<file path="src/rtl/pll_lock_supervisor.sv">
// pll_lock_supervisor
//   Brings up the board PLL (25 MHz in, 50/25/50 MHz out) from the free-running
//   25 MHz board clock. It pulses the PLL reset, waits for a stable synchronised
//   lock within a timeout and a bounded number of attempts, then releases the
//   three output-domain resets in a staggered order. A lock loss during release
//   or at run time re-initialises the PLL and is counted.
//
// Ports
//   clock       25 MHz free-running board clock, rising edge
//   reset_n     synchronous active-low reset
//   pll_locked  raw PLL LOCK, asynchronous to clock
//   sw_reinit   one-cycle pulse, forces re-initialisation from any state
//   pll_rst     PLL reset request, active-high
//   dom_rst_n   per-domain active-low resets: [0]=clkout0 [1]=clkout1 [2]=clkout2
//   ready       all domains released and lock healthy
//   fail        lock attempts exhausted
//   retries     failed attempts in the current bring-up, saturating at 7
//   lost_cnt    run-time lock losses, saturating at all-ones
module pll_lock_supervisor #(
    parameter int RST_CYCLES    = 16,
    parameter int LOCK_TIMEOUT  = 65535,
    parameter int STABLE_CYCLES = 1024,
    parameter int STAGGER       = 8,
    parameter int MAX_RETRIES   = 4,
    parameter int CNT_W         = 8
) (
    input  logic             clock,
    input  logic             reset_n,
    input  logic             pll_locked,
    input  logic             sw_reinit,
    output logic             pll_rst,
    output logic [2:0]       dom_rst_n,
    output logic             ready,
    output logic             fail,
    output logic [2:0]       retries,
    output logic [CNT_W-1:0] lost_cnt
);

    function automatic int imax(input int a, input int b);
        return (a > b) ? a : b;
    endfunction

    // One shared timer covers every timed state; size it for the longest span.
    localparam int TMAX = imax(imax(RST_CYCLES, LOCK_TIMEOUT),
                               imax(STABLE_CYCLES, 3 * STAGGER));
    localparam int TW   = (TMAX < 2) ? 1 : $clog2(TMAX + 1);

    localparam logic [TW-1:0] RST_LAST  = TW'(RST_CYCLES - 1);
    localparam logic [TW-1:0] TO_LAST   = TW'(LOCK_TIMEOUT - 1);
    localparam logic [TW-1:0] STAB_LAST = TW'(STABLE_CYCLES - 1);
    localparam logic [TW-1:0] REL_LAST  = TW'(3 * STAGGER - 1);
    localparam logic [TW-1:0] REL_DOM1  = TW'(STAGGER);
    localparam logic [TW-1:0] REL_DOM2  = TW'(2 * STAGGER);

    typedef enum logic [2:0] {
        ST_PRST,
        ST_WAIT,
        ST_STAB,
        ST_REL,
        ST_RUN,
        ST_FAIL
    } state_t;

    state_t           state, state_nx;
    logic [TW-1:0]    timer, timer_nx;
    logic [2:0]       retries_nx, retry_inc;
    logic [CNT_W-1:0] lost_nx;
    logic             pll_rst_nx, ready_nx, fail_nx;
    logic [2:0]       dom_nx;

    // Two-flop synchroniser for the asynchronous lock; deliberately not reset.
    logic sync_1, locked_s;

    always_ff @(posedge clock) begin
        sync_1   <= pll_locked;
        locked_s <= sync_1;
    end

    always_comb begin
        state_nx   = state;
        timer_nx   = timer;
        retries_nx = retries;
        lost_nx    = lost_cnt;
        retry_inc  = (retries == 3'd7) ? 3'd7 : retries + 3'd1;

        if (sw_reinit) begin
            // Takes priority over a coincident lock loss, so no loss is counted.
            state_nx   = ST_PRST;
            timer_nx   = '0;
            retries_nx = '0;
        end else begin
            case (state)
                ST_PRST: begin
                    if (timer == RST_LAST) begin
                        state_nx = ST_WAIT;
                        timer_nx = '0;
                    end else begin
                        timer_nx = timer + TW'(1);
                    end
                end
                ST_WAIT: begin
                    // Lock is checked first so it wins over a same-cycle timeout.
                    if (locked_s) begin
                        state_nx = ST_STAB;
                        timer_nx = '0;
                    end else if (timer == TO_LAST) begin
                        retries_nx = retry_inc;
                        timer_nx   = '0;
                        state_nx   = (int'(retry_inc) == MAX_RETRIES) ? ST_FAIL : ST_PRST;
                    end else begin
                        timer_nx = timer + TW'(1);
                    end
                end
                ST_STAB: begin
                    if (!locked_s) begin
                        state_nx = ST_WAIT;
                        timer_nx = '0;
                    end else if (timer == STAB_LAST) begin
                        state_nx = ST_REL;
                        timer_nx = '0;
                    end else begin
                        timer_nx = timer + TW'(1);
                    end
                end
                ST_REL, ST_RUN: begin
                    if (!locked_s) begin
                        state_nx   = ST_PRST;
                        timer_nx   = '0;
                        retries_nx = '0;
                        lost_nx    = (lost_cnt == '1) ? lost_cnt : lost_cnt + CNT_W'(1);
                    end else if (state == ST_REL) begin
                        if (timer == REL_LAST) begin
                            state_nx = ST_RUN;
                            timer_nx = '0;
                        end else begin
                            timer_nx = timer + TW'(1);
                        end
                    end
                end
                ST_FAIL: begin
                    state_nx = ST_FAIL;
                end
                default: begin
                    state_nx = ST_PRST;
                    timer_nx = '0;
                end
            endcase
        end

        // Outputs are decoded from the next state/timer so they register in
        // step with the state they belong to.
        pll_rst_nx = (state_nx == ST_PRST);
        ready_nx   = (state_nx == ST_RUN);
        fail_nx    = (state_nx == ST_FAIL);
        case (state_nx)
            ST_REL:  dom_nx = {timer_nx >= REL_DOM2, timer_nx >= REL_DOM1, 1'b1};
            ST_RUN:  dom_nx = '1;
            default: dom_nx = '0;
        endcase
    end

    always_ff @(posedge clock) begin
        if (!reset_n) begin
            state     <= ST_PRST;
            timer     <= '0;
            retries   <= '0;
            lost_cnt  <= '0;
            pll_rst   <= 1'b1;
            dom_rst_n <= '0;
            ready     <= 1'b0;
            fail      <= 1'b0;
        end else begin
            state     <= state_nx;
            timer     <= timer_nx;
            retries   <= retries_nx;
            lost_cnt  <= lost_nx;
            pll_rst   <= pll_rst_nx;
            dom_rst_n <= dom_nx;
            ready     <= ready_nx;
            fail      <= fail_nx;
        end
    end

endmodule
</file>
<file path="config.mk">
export PLATFORM = asap7
export DESIGN_NAME = pll_lock_supervisor
export DESIGN_NICKNAME = d
export VERILOG_FILES = /design/src/rtl/pll_lock_supervisor.sv
export SDC_FILE = /design/constraint.sdc
export NUM_CORES = 1
export LEC_CHECK = 0
export BUFFER_PORTS_ARGS = -buffer_cell BUFx4_ASAP7_75t_R
export CAP_MARGIN = 20
export CORE_MARGIN = 0.75
export CORE_UTILIZATION = 45
export CORNER = WC
export CTS_CLUSTER_SIZE = 16
export DETAILED_ROUTE_END_ITERATION = 8
export PLACE_DENSITY_LB_ADDON = 0.05
export SETUP_SLACK_MARGIN = 30.0
export SYNTH_ARGS = -nofsm -noshare
export SYNTH_HDL_FRONTEND = slang
export SYNTH_SLANG_ARGS = --single-unit
export TNS_END_PERCENT = 5
</file>
<file path="constraint.sdc">
# times in ps, capacitances in fF
create_clock -name clock -period 1510 [get_ports clock]
set_input_delay 151 -clock clock [delete_from_list [all_inputs] [get_ports clock]]
set_output_delay 151 -clock clock [all_outputs]
set_load 2 [all_outputs]
</file>
# Yosys cells after proc, flatten, opt, wreduce, memory -nomap -nowiden
# Cells that the tools add are included.
[classes] add_sub_neg=3 magnitude_cmp=2 eq_ne=18 mux=27 bitwise=4 reduce_logical=7
[op_table] op="$mux W16" count=9
[op_table] op="$pmux W16 S5" count=1
[op_table] op="$mux W3" count=14
[op_table] op="$eq A3 B3 Y1 const B" count=6
[op_table] op="$add A16 B1 Y16 const B" count=1
[op_table] op="$eq A16 B10 Y1 const B" count=1
[op_table] op="$eq A16 B16 Y1 const B" count=1
[op_table] op="$eq A16 B4 Y1 const B" count=1
[op_table] op="$eq A16 B5 Y1 const B" count=1
[op_table] op="$ge A16 B4 Y1 const B" count=1
[op_table] op="$ge A16 B5 Y1 const B" count=1
[op_table] op="$pmux W3 S5" count=1
[op_table] op="$pmux W3 S2" count=2
[op_table] op="$eq A3 B2 Y1 const B" count=3
[op_table] op="$add A8 B1 Y8 const B" count=1
[op_table] op="$eq A8 B8 Y1 const B" count=1
[op_table] op="$reduce_and A4 Y1" count=2
[op_table] op="$logic_not A3 Y1" count=2
[op_table] op="$ne A2 B2 Y1 const B" count=3
[op_table] op="$not A1 Y1" count=4
[op_table] op="$reduce_or A2 Y1" count=2
[op_table] op="$add A3 B1 Y3 const B" count=1
[op_table] op="$eq A3 B1 Y1 const B" count=1
[op_table] op="$reduce_bool A2 Y1" count=1
[totals] regBits=38 inputBits=4 output_inout_bits=17 wordCells=71

# Logic depth before layout (Yosys ltp)
# Gate-level depths: netlist of the first run.
[logic_depth] depth_word=10 ltp_mapped=11 ltp_nobuf=9

# Worst setup path before layout of the first run
# OpenSTA, ideal clock, no wires.
[synth_path] kind="register -> register" start="register timer[8]" end="register dom_rst_n[2]" setup_ps=9.2 t_arrival_ps=574.8 required_time_ps=1500.8 setup_slack_ps=926.0 path_stages_with_launch=11 period_less_slack_ps=584.0 cell_sequence="DFFHQNx1 OR2x2 OR3x1 OR4x2 AOI22x1 BUFx6f AO32x1 AOI22x1 OR5x1 OR3x1 AO21x2"
[synth_between] elab_chain_cells=8 elab_cells_between_ends=29 classes_between="add/sub (1); order compare (1); eq/ne (6); mux (21)"
[synth_lines] item="from (decl)" line="65" rtl="logic [TW-1:0] timer, timer_nx;"
[synth_lines] item="from (signal assigned)" line="174" rtl="timer <= timer_nx;"
[synth_lines] item="$add A16 B1 Y16 / $eq A16 B5 Y1 (equally long branches)"
[synth_lines] item="$mux W16 / $mux W3 (equally long branches)" line="132" rtl="if (timer == REL_LAST) begin"
[synth_lines] item="$mux W16 / $mux W3 (equally long branches)" line="131" rtl="end else if (state == ST_REL) begin"
[synth_lines] item="$mux W16 / $mux W3 (equally long branches)" line="126" rtl="if (!locked_s) begin"
[synth_lines] item="$pmux W16 S5 / $pmux W3 S5 (equally long branches)" line="92" rtl="case (state)"
[synth_lines] item="$mux W16 / $mux W3 (equally long branches)" line="86" rtl="if (sw_reinit) begin"
[synth_lines] item="$ge A16 B5 Y1 (tied with other cells)" line="156" rtl="ST_REL: dom_nx = {timer_nx >= REL_DOM2, timer_nx >= REL_DOM1, 1'b1};"
[synth_lines] item="$pmux W3 S2 (*)" line="155" rtl="case (state_nx)"
[synth_lines] item="to (signal assigned)" line="178" rtl="dom_rst_n <= dom_nx;"
[synth_lines] item="to (decl)" line="32" rtl="output logic [2:0] dom_rst_n,"
# Every way passes the cells marked *; elsewhere a longest branch is shown, timed or not.
# A chain may end at the register's enable or synchronous reset.

# Worst setup path after layout of the first run
# Ends and elaborated chain as after synthesis.

==> reports/qor.txt, run 1 <==
Antenna diodes -> 0
peak supply drop -> 332 uV
CP arrival -> 794 ps
Synthesized Nets -> 270
Crit Path Max Fanout -> 12
first-pass GRT wire length -> 979 um
Yosys top cell area share -> 0.337
top cells by area, synth -> DFFHQNx1 34%, OR3x1 6.7%, AND2x2 5.3%
Yosys top cell by area -> DFFHQNx1
drt pass-1 iters -> 4
Sink Count -> 38
r2r worst-path depth -> 9
internal power -> 0.0000300 W
R2R setup slack -> 798 ps
hold endpoint -> locked_s$_DFF_P_
drt total wl -> 593 um
Min-Delay Startpoint -> sync_1$_DFF_P_
DP HPWL -> 435 um
Fillers -> 414
CTS tree -> done
post-cts repair resize count -> 0
power share of the clock group -> 0.360
Syn Inst Count -> 266
I/O pin cnt -> 21
switching portion of total power -> 0.222
Final Hold Viols -> 0
Worst slew margin -> 0.487
RSZ-0062 raised after global routing -> false
H-tree Lvls -> 2
Root Buffer -> BUFx2
GPL Wtd Cong -> 0.553
# hold bufs at CTS -> 0
DR WL M4 -> 40 um
pwr dens -> 1090 nW/um2
YS warnings -> 1
Synth Area per Inst -> 0.123 um2
Worst Tran Pin Value -> 164 ps
Setup TNS -> 0 ps
CP Cell Sequence -> OR2x2, OR3x1, OR4x2, AOI22x1, AND3x1, NOR3x1, OR5x1, OR3x1, AO21x2
CP Depth -> 9
Worst-Skew Late Latency -> 81 ps
#FFs+latches synth -> 38
Net count, final -> 283
Buffers & Inverters on Critical Path -> 0
Critical R2R Launch -> timer[8]$_SDFF_PN0_
final setup fails -> 0
ANT nets after route -> 0
wire length on M3 -> 276 um
Worst R2R End -> dom_rst_n[2]$_SDFF_PN0_
drc violations -> 0
CTS Buf Count -> 5
via count -> 2,271
Leakage Power -> 516 nW
Initial Utilization -> 0.460
critical path type -> flip-flop to flip-flop
max cap viols -> 0
status -> finished clean
Reg power frac -> 0.601
Worst path top cell family by delay -> simple AND/OR/NAND/NOR gates
Syn Std Cell Area -> 32.8 um2
synth unique cells -> 40
IO buf count -> 20
wire length on M2 -> 258 um
Req. time, crit path -> 1592 ps
max-slew violations -> 0
Routed WL per cell -> 1.73 um
grt total ovfl -> 0
Max Root-Sink Buffers -> 2
number of global-route vias before repair -> 2,157
share of layout cells above drive strength 1 -> 0.286
core footprint -> 71.4 um2
CP Capture Type -> flip-flop
CP peak stage delay -> 114 ps
P&R area growth vs syn -> 9.81%
sequential-to-total area share from yosys stat -> 0.337
final worst path period share -> 0.471
switching component of the power -> 0.00000874 W
Setup crit start kind -> flip-flop
HP Class -> flip-flop to flip-flop
via/cell ratio -> 6.64
Logic pwr share -> 0.040
Total GRT Usage -> 0.0772
initial DRC count -> 50
Die H -> 10.0 um
minimum clock period -> 712 ps
row cnt -> 31
most used cell, CP -> OR3x1
CTS clock-pin slew for the worst setup and hold paths -> 57 ps
Pwr Total -> 0.0000393 W
Die ar. -> 101 um2
Die Wd -> 10.0 um
hold depth -> 1
f_max -> 1400 MHz
Critical Path Slowest Stage Cell -> DFFHQNx1
setup repair bufs after CTS -> 0
Final Skew -> 8.71 ps
largest net degree at the start of global routing -> 19
metrics by stage:
stage	utilization	hold slack, ps	setup WS [ps]	cell area [um2]	instances
final	0.505	62.7	798	36.1	342
after global routing	0.505	66.0	779	36.1	342
after CTS	0.505	63.5	805	36.1	342
after detailed placement	0.494	63.9	810	35.3	334
after global placement	0.494	63.1	819	35.3	334
after floorplan	-	62.6	926	32.8	266
cell usage after synthesis (all sizes together):
master  count
AOI21       2
AO21       17
AOI211      1
DFFHQN     38
AOI22       2
AND4        5
AOI221      1
OA21        7
AO22        2
AO221       2
AND2       20
OR3        25
BUF        14
NOR3        5
AND5        1
INV        35
NAND3       1
XOR2        1
NOR2       10
OR4         7
OR2         7
AO31        2
OAI21      10
XNOR2       3
OR5         1
OAI22       3
OA31        1
AO32        5
OA211       6
AND3       12
NAND2      20
cell usage in the layout (no fill, tap or decap), types with 3 or more instances in the layout:
cell	count
AO32x1	5
OAI22x1	3
NOR3x1	4
INVx1	34
BUFx2	6
OR4x1	6
OR3x1	25
NAND2x1	19
OA211x2	6
OR2x2	6
OAI21x1	10
AND4x1	5
NOR2x1	10
DFFHQNx1	38
BUFx4	20
XNOR2x2	3
AND3x1	12
OA21x2	7
AND2x2	20
AO21x1	16
kinds of logic (layout without fill, tap and decap cells):
kind of cell | Yosys count | in the layout | share of synthesized area
AO/OA/AOI/OAI | 61 | 61 | 0.221
XOR/XNOR | 4 | 4 | 0.0195
buffers and inverters | 49 | 63 | 0.0893
flip-flops | 38 | 38 | 0.337
AND/OR/NAND/NOR | 114 | 114 | 0.333
state kept, by name, indices dropped and copies added (netlist names):
signal	flops
dom_rst_n	3
lost_cnt	8
ready	1
pll_rst	1
locked_s	1
state	3
sync_1	1
fail	1
timer	16
retries	3
final cells by class:
type / instances / area, um2 / area share
multi-input combinational: 179 / 18.8 / 0.522
sequential: 38 / 11.1 / 0.307
clock buffer: 8 / 0.758 / 0.0210
tap: 62 / 1.81 / 0.0501
timing repair buffer: 20 / 2.04 / 0.0566
inverter: 35 / 1.55 / 0.0429
per-layer routing:
metal / global-route usage / part of all wire / vias up
M1: - / - / 940
M2: 0.185 / 0.44 / 1193
M3: 0.147 / 0.47 / 117
M4: 0.0188 / 0.067 / 21
M5: 0.0247 / 0.032 / 0
M6: 0 / 0 / 0
M7: 0 / 0 / -
how the worst max path moves through the flow:
| stage | slack, ps | startpoint | to |
|---|---|---|---|
| after global placement | 819 | timer[8]$_SDFF_PN0_ | dom_rst_n[2]$_SDFF_PN0_ |
| after global routing | 779 | timer[8]$_SDFF_PN0_ | dom_rst_n[2]$_SDFF_PN0_ |
| final | 798 | timer[8]$_SDFF_PN0_ | dom_rst_n[2]$_SDFF_PN0_ |
| after CTS | 805 | timer[8]$_SDFF_PN0_ | dom_rst_n[2]$_SDFF_PN0_ |
| after detailed placement | 810 | timer[8]$_SDFF_PN0_ | dom_rst_n[2]$_SDFF_PN0_ |
| after floorplan | 926 | timer[8]$_SDFF_PN0_ | dom_rst_n[2]$_SDFF_PN0_ |
power groups by stage:
stage / combinational (W) / sequential, W / clock (W)
floorplan: 0.00000138 / 0.0000246 / 0
global placement: 0.00000157 / 0.0000246 / 0
detailed placement: 0.00000157 / 0.0000246 / 0
CTS: 0.00000157 / 0.0000236 / 0.0000144
global route: 0.00000163 / 0.0000236 / 0.0000150
finish: 0.00000156 / 0.0000236 / 0.0000141
Note: power is estimated with default switching activity, not from simulation.
==> run 2: changes to the inputs <==
- clock period: 1510 -> 710 ps (I/O delays scaled with it)
==> run 2 against run 1 <==
Sequential share of layout area shrank 0.85 points. Register-to-register slack lost 740 ps. Clock skew shrank 0.85 ps. Clock-buffer cell count is the same. Via count grew 3.1%. Setup slack lost 740 ps. Routed wire length grew 0.51%. Worst hold slack lost 42 ps. Sequential power grew 110%. Final area grew 2.8%. Cell count grew 2.6%. Sequential cell count is the same. Critical path type unchanged. Largest cell class unchanged. Highest routed layer unchanged.
==> reports/qor.txt, run 2 (synthesis gave the netlist of run 1 again) <==
global-route track usage on M3 -> 0.153
max-slew violations -> 0
Final Cell Area -> 37.1 um2
Worst Tran Pin Value -> 138 ps
M4 Use GR -> 0.0253
DP HPWL -> 448 um
Worst path top cell family by delay -> simple AND/OR/NAND/NOR gates
CTS clock-pin slew for the worst setup and hold paths -> 57 ps
GPL Wtd Cong -> 0.569
Final Hold Viols -> 0
M2 usage -> 0.183
Root Buffer -> BUFx2
Reg with most FFs -> timer
RSZ-0062 raised after global routing -> false
grt total ovfl -> 0
core footprint -> 71.4 um2
minimum clock period -> 652 ps
Net count, final -> 292
register area -> 11.1 um2
Critical Path Slowest Stage Cell -> DFFHQNx1
Die H -> 10.0 um
pwr dens -> 2520 nW/um2
max cap viols -> 0
Total GRT Usage -> 0.0785
Worst-Skew Late Latency -> 82 ps
IO buf count -> 20
P&R area growth vs syn -> 12.9%
f_max -> 1530 MHz
post-cts repair resize count -> 0
area of the multi-input gates -> 18.8 um2
HP Class -> input port to flip-flop
setup repair bufs after CTS -> 0
most common cell after layout, fill and taps aside -> DFFHQNx1
CP arrival -> 741 ps
Antenna diodes -> 0
CTS tree -> done
share of layout cells above drive strength 1 -> 0.308
Final Skew -> 7.86 ps
CP Cell Sequence -> OR4x1, INVx2, AND4x1, OA31x2, BUFx2, OA211x2, AOI221x1, OR5x1, OR3x1, AO21x2
via/cell ratio -> 6.67
first-pass GRT wire length -> 1000 um
Worst slew margin -> 0.569
drt total wl -> 596 um
Routed WL per cell -> 1.70 um
Largest regs -> timer x16, lost_cnt x8
initial DRC count -> 43
CP Capture Type -> flip-flop
CP peak stage delay -> 118 ps
CTS Buf Count -> 5
# hold bufs at CTS -> 1
final setup fails -> 0
Fillers -> 374
drt pass-1 iters -> 3
placed cell areas -> 35.9 um2
final hold slack -> 21.0 ps
Leakage Power -> 539 nW
H-tree Lvls -> 2
drc violations -> 0
Sink Count -> 38
Req. time, crit path -> 799 ps
max reg flops -> 16
final core occ -> 0.519
Setup crit start kind -> flip-flop
critical path type -> flip-flop to flip-flop
GR peak layer -> M2
I/O pin cnt -> 21
peak supply drop -> 697 uV
Die Wd -> 10.0 um
Buffers & Inverters on Critical Path -> 2
largest net degree at the start of global routing -> 19
number of global-route vias before repair -> 2,195
row cnt -> 31
status -> finished clean
Max Root-Sink Buffers -> 2
Setup TNS -> 0 ps
via count -> 2,342
commonest non-fill, non-tap cells in the layout -> 38 x DFFHQNx1, 34 x INVx1, 25 x OR3x1
ANT nets after route -> 0
Crit Path Max Fanout -> 11
final worst path period share -> 0.918
Initial Utilization -> 0.460
Die ar. -> 101 um2
run 2: cell type report:
class	instances	area share
sequential	38	0.299
clock buffer	8	0.0303
timing repair buffer	29	0.0727
inverter	35	0.0417
tap	62	0.0488
multi-input combinational	179	0.508
run 2: stage by stage:
step | std cells | worst slack (ps) | power, W
after CTS | 351 | 61.8 | 0.0000943
after global placement | 342 | 74.4 | 0.0000552
after floorplan | 266 | 126 | 0.0000546
final | 351 | 58.2 | 0.0000936
after global routing | 351 | 40.2 | 0.0000958
after detailed placement | 342 | 64.5 | 0.0000552
run 2: power breakdown:
part	leakage [nW]	internal, W	switching [W]
combinational	421	0.00000104	0.00000153
clock	20.7	0.0000233	0.0000172
sequential	97.5	0.0000496	0.000000400
total	539	0.0000739	0.0000191
run 2: worst paths after layout:
check	depth (start not counted)	end	start	slack, ps
hold / removal	2	sync_1$_DFF_P_	pll_locked	21
setup reg to reg	10	dom_rst_n[2]$_SDFF_PN0_	timer[1]$_SDFF_PN0_	58
hold reg to reg	1	locked_s$_DFF_P_	sync_1$_DFF_P_	63
setup / recovery	10	dom_rst_n[2]$_SDFF_PN0_	timer[1]$_SDFF_PN0_	58
run 2: per-layer routing:
layer / vias to the layer above / wire length [um]
M1: 958 / -
M2: 1235 / 241
M3: 135 / 280
M4: 14 / 61
M5: 0 / 12
M6: 0 / 0
M7: - / 0
==> run 3: changes to the inputs <==
- ABC_AREA: default -> 1
==> run 3 against run 2 <==
Area after synthesis rose by 17%. Clock power fell by 27%. Die area increased by 14%. Critical endpoint unchanged. Largest cell class unchanged.
==> reports/qor.txt, run 3 <==
Crit Path Max Fanout -> 16
status -> finished clean
Yosys top cell by area -> DFFHQNx1
Die ar. -> 115 um2
Setup crit start kind -> flip-flop
#FFs+latches synth -> 38
Req. time, crit path -> 769 ps
CTS clock-pin slew for the worst setup and hold paths -> 56 ps
Net count, final -> 366
synth unique cells -> 26
Setup TNS -> 0 ps
Worst-Skew Late Latency -> 82 ps
core footprint -> 81.8 um2
Worst slew margin -> 0.293
Yosys top cell area share -> 0.290
critical path type -> flip-flop to flip-flop
Sink Count -> 38
M2 usage -> 0.190
post-cts repair resize count -> 0
Routed WL per cell -> 1.62 um
initial DRC count -> 24
grt total ovfl -> 0
largest net degree at the start of global routing -> 17
max reg flops -> 16
Initial Utilization -> 0.468
fin worst setup slack -> 134 ps
CTS tree -> done
Worst Tran Pin Value -> 226 ps
CP Capture Type -> flip-flop
Final Hold Viols -> 0
via count -> 2,573
Fillers -> 480
HP Class -> input port to flip-flop
max cap viols -> 0
I/O pin cnt -> 21
first-pass GRT wire length -> 1150 um
Reg with most FFs -> timer
DP HPWL -> 556 um
most common cell after layout, fill and taps aside -> INVx1
sequential-to-total area share from yosys stat -> 0.290
GPL Wtd Cong -> 0.554
Antenna diodes -> 0
CTS Buf Count -> 5
top-count cell post-synth -> INVx1
Place WS -> 150 ps
Final Skew -> 9.71 ps
CP arrival -> 635 ps
peak supply drop -> 602 uV
Total GRT Usage -> 0.0812
number of global-route vias before repair -> 2,506
ANT nets after route -> 0
row cnt -> 33
setup repair bufs after CTS -> 0
GR peak layer -> M2
IO buf count -> 20
Leakage Power -> 602 nW
drt total wl -> 694 um
via/cell ratio -> 6.00
top cells by area, synth -> DFFHQNx1 29%, NOR2x1 9.4%, NAND2x1 8.0%
max-slew violations -> 0
P&R area growth vs syn -> 10.7%
Die Wd -> 10.7 um
drt pass-1 iters -> 3
Largest regs -> timer x16, lost_cnt x8
Post-synth top cells -> 63 x INVx1, 41 x NOR2x1, 38 x DFFHQNx1, 35 x NAND2x1, 30 x AND2x2
ys flop type -> DFFHQNx1
Syn Std Cell Area -> 38.3 um2
minimum clock period -> 576 ps
Max Root-Sink Buffers -> 2
commonest non-fill, non-tap cells in the layout -> 63 x INVx1, 41 x NOR2x1, 38 x DFFHQNx1
share of layout cells above drive strength 1 -> 0.270
Synth Area per Inst -> 0.112 um2
final setup fails -> 0
M4 Use GR -> 0.0242
Synthesized Nets -> 346
drc violations -> 0
f_max -> 1740 MHz
async set-reset flop share out of synthesis -> 0
final worst path period share -> 0.811
Syn Inst Count -> 342
YS warnings -> 1
global-route track usage on M3 -> 0.164
H-tree Lvls -> 2
Die H -> 10.7 um
pwr dens -> 1970 nW/um2
RSZ-0062 raised after global routing -> false
Root Buffer -> BUFx2
-- run 3: changes by cell type after synthesis, moves of 6 or more --
| cell | delta |
|---|---|
| OR2x2 | -6 |
| OR3x1 | -23 |
| AND3x1 | +8 |
| NOR2x1 | +31 |
| INVx1 | +29 |
| OAI21x1 | +11 |
| NOR2x2 | +6 |
| AND2x2 | +10 |
| NAND2x1 | +16 |
| AOI21x1 | +20 |
| OR4x1 | -6 |
-- run 3: stage by stage --
stage	instance area (um2)	cells	power (W)	hold slack, ps	util
after detailed placement	41.5	420	0.0000557	63.6	0.507
final	42.3	429	0.0000832	20.3	0.518
after floorplan	38.3	342	0.0000551	55.0	-
after CTS	42.3	429	0.0000842	18.1	0.518
after global placement	41.5	420	0.0000557	62.8	0.507
after global routing	42.3	429	0.0000858	9.73	0.518
-- run 3: power by group --
part	switching (W)	internal, W	total, W
Combinational	0.00000187	0.00000104	0.00000341
Sequential	0.000000433	0.0000496	0.0000501
Clock	0.0000164	0.0000133	0.0000297
-- run 3: path summary, 6_finish.rpt --
check	from	end	slack, ps	depth (start not counted)
hold reg to reg	sync_1$_DFF_P_	locked_s$_DFF_P_	63	1
setup / recovery	state[0]$_SDFF_PN0_	dom_rst_n[2]$_SDFF_PN0_	134	10
setup reg to reg	state[0]$_SDFF_PN0_	dom_rst_n[2]$_SDFF_PN0_	134	10
hold / removal	pll_locked	sync_1$_DFF_P_	20	2
-- run 3: kinds of logic (layout without fill, tap and decap cells) --
kind of cell,after synthesis,count (layout),share of synthesized area
simple gates,147,147,0.373
compound gates,75,75,0.216
xor+xnor,5,5,0.0210
buf+inv,77,98,0.100
flops,38,38,0.290
-- run 3: layout make-up --
cell class	count	area, um2	area share
clock buffer	8	0.758	0.0179
inverter	69	3.12	0.0737
multi-input combinational	227	23.3	0.551
sequential	38	11.1	0.262
tap	66	1.92	0.0455
timing repair buffer	21	2.11	0.0499
-- run 3: timing repair --
| action | CTS | global route |
|---|---|---|
| hold buffers | 1 | 0 |
| endpoints found under the hold margin | 1 | 0 |
| endpoints found under the setup margin | 0 | 0 |
-- run 3: critical path, cell delays in order (launching register included) --
cell	delay (ps)
DFFHQNx1	125
INVx2	35
AND3x1	59
AO21x1	122
AND2x2	66
OAI21x1	22
NAND2x1	30
NOR2x1	21
NAND2x1	27
OAI21x1	23
NAND2x1	18
-- run 3: metal layers --
layer | up-vias | wire length [um] | share of wire
M1 | 1103 | - | -
M2 | 1379 | 307 | 0.44
M3 | 75 | 338 | 0.49
M4 | 16 | 34 | 0.049
M5 | 0 | 13 | 0.019
M6 | 0 | 0 | 0
M7 | - | 0 | 0
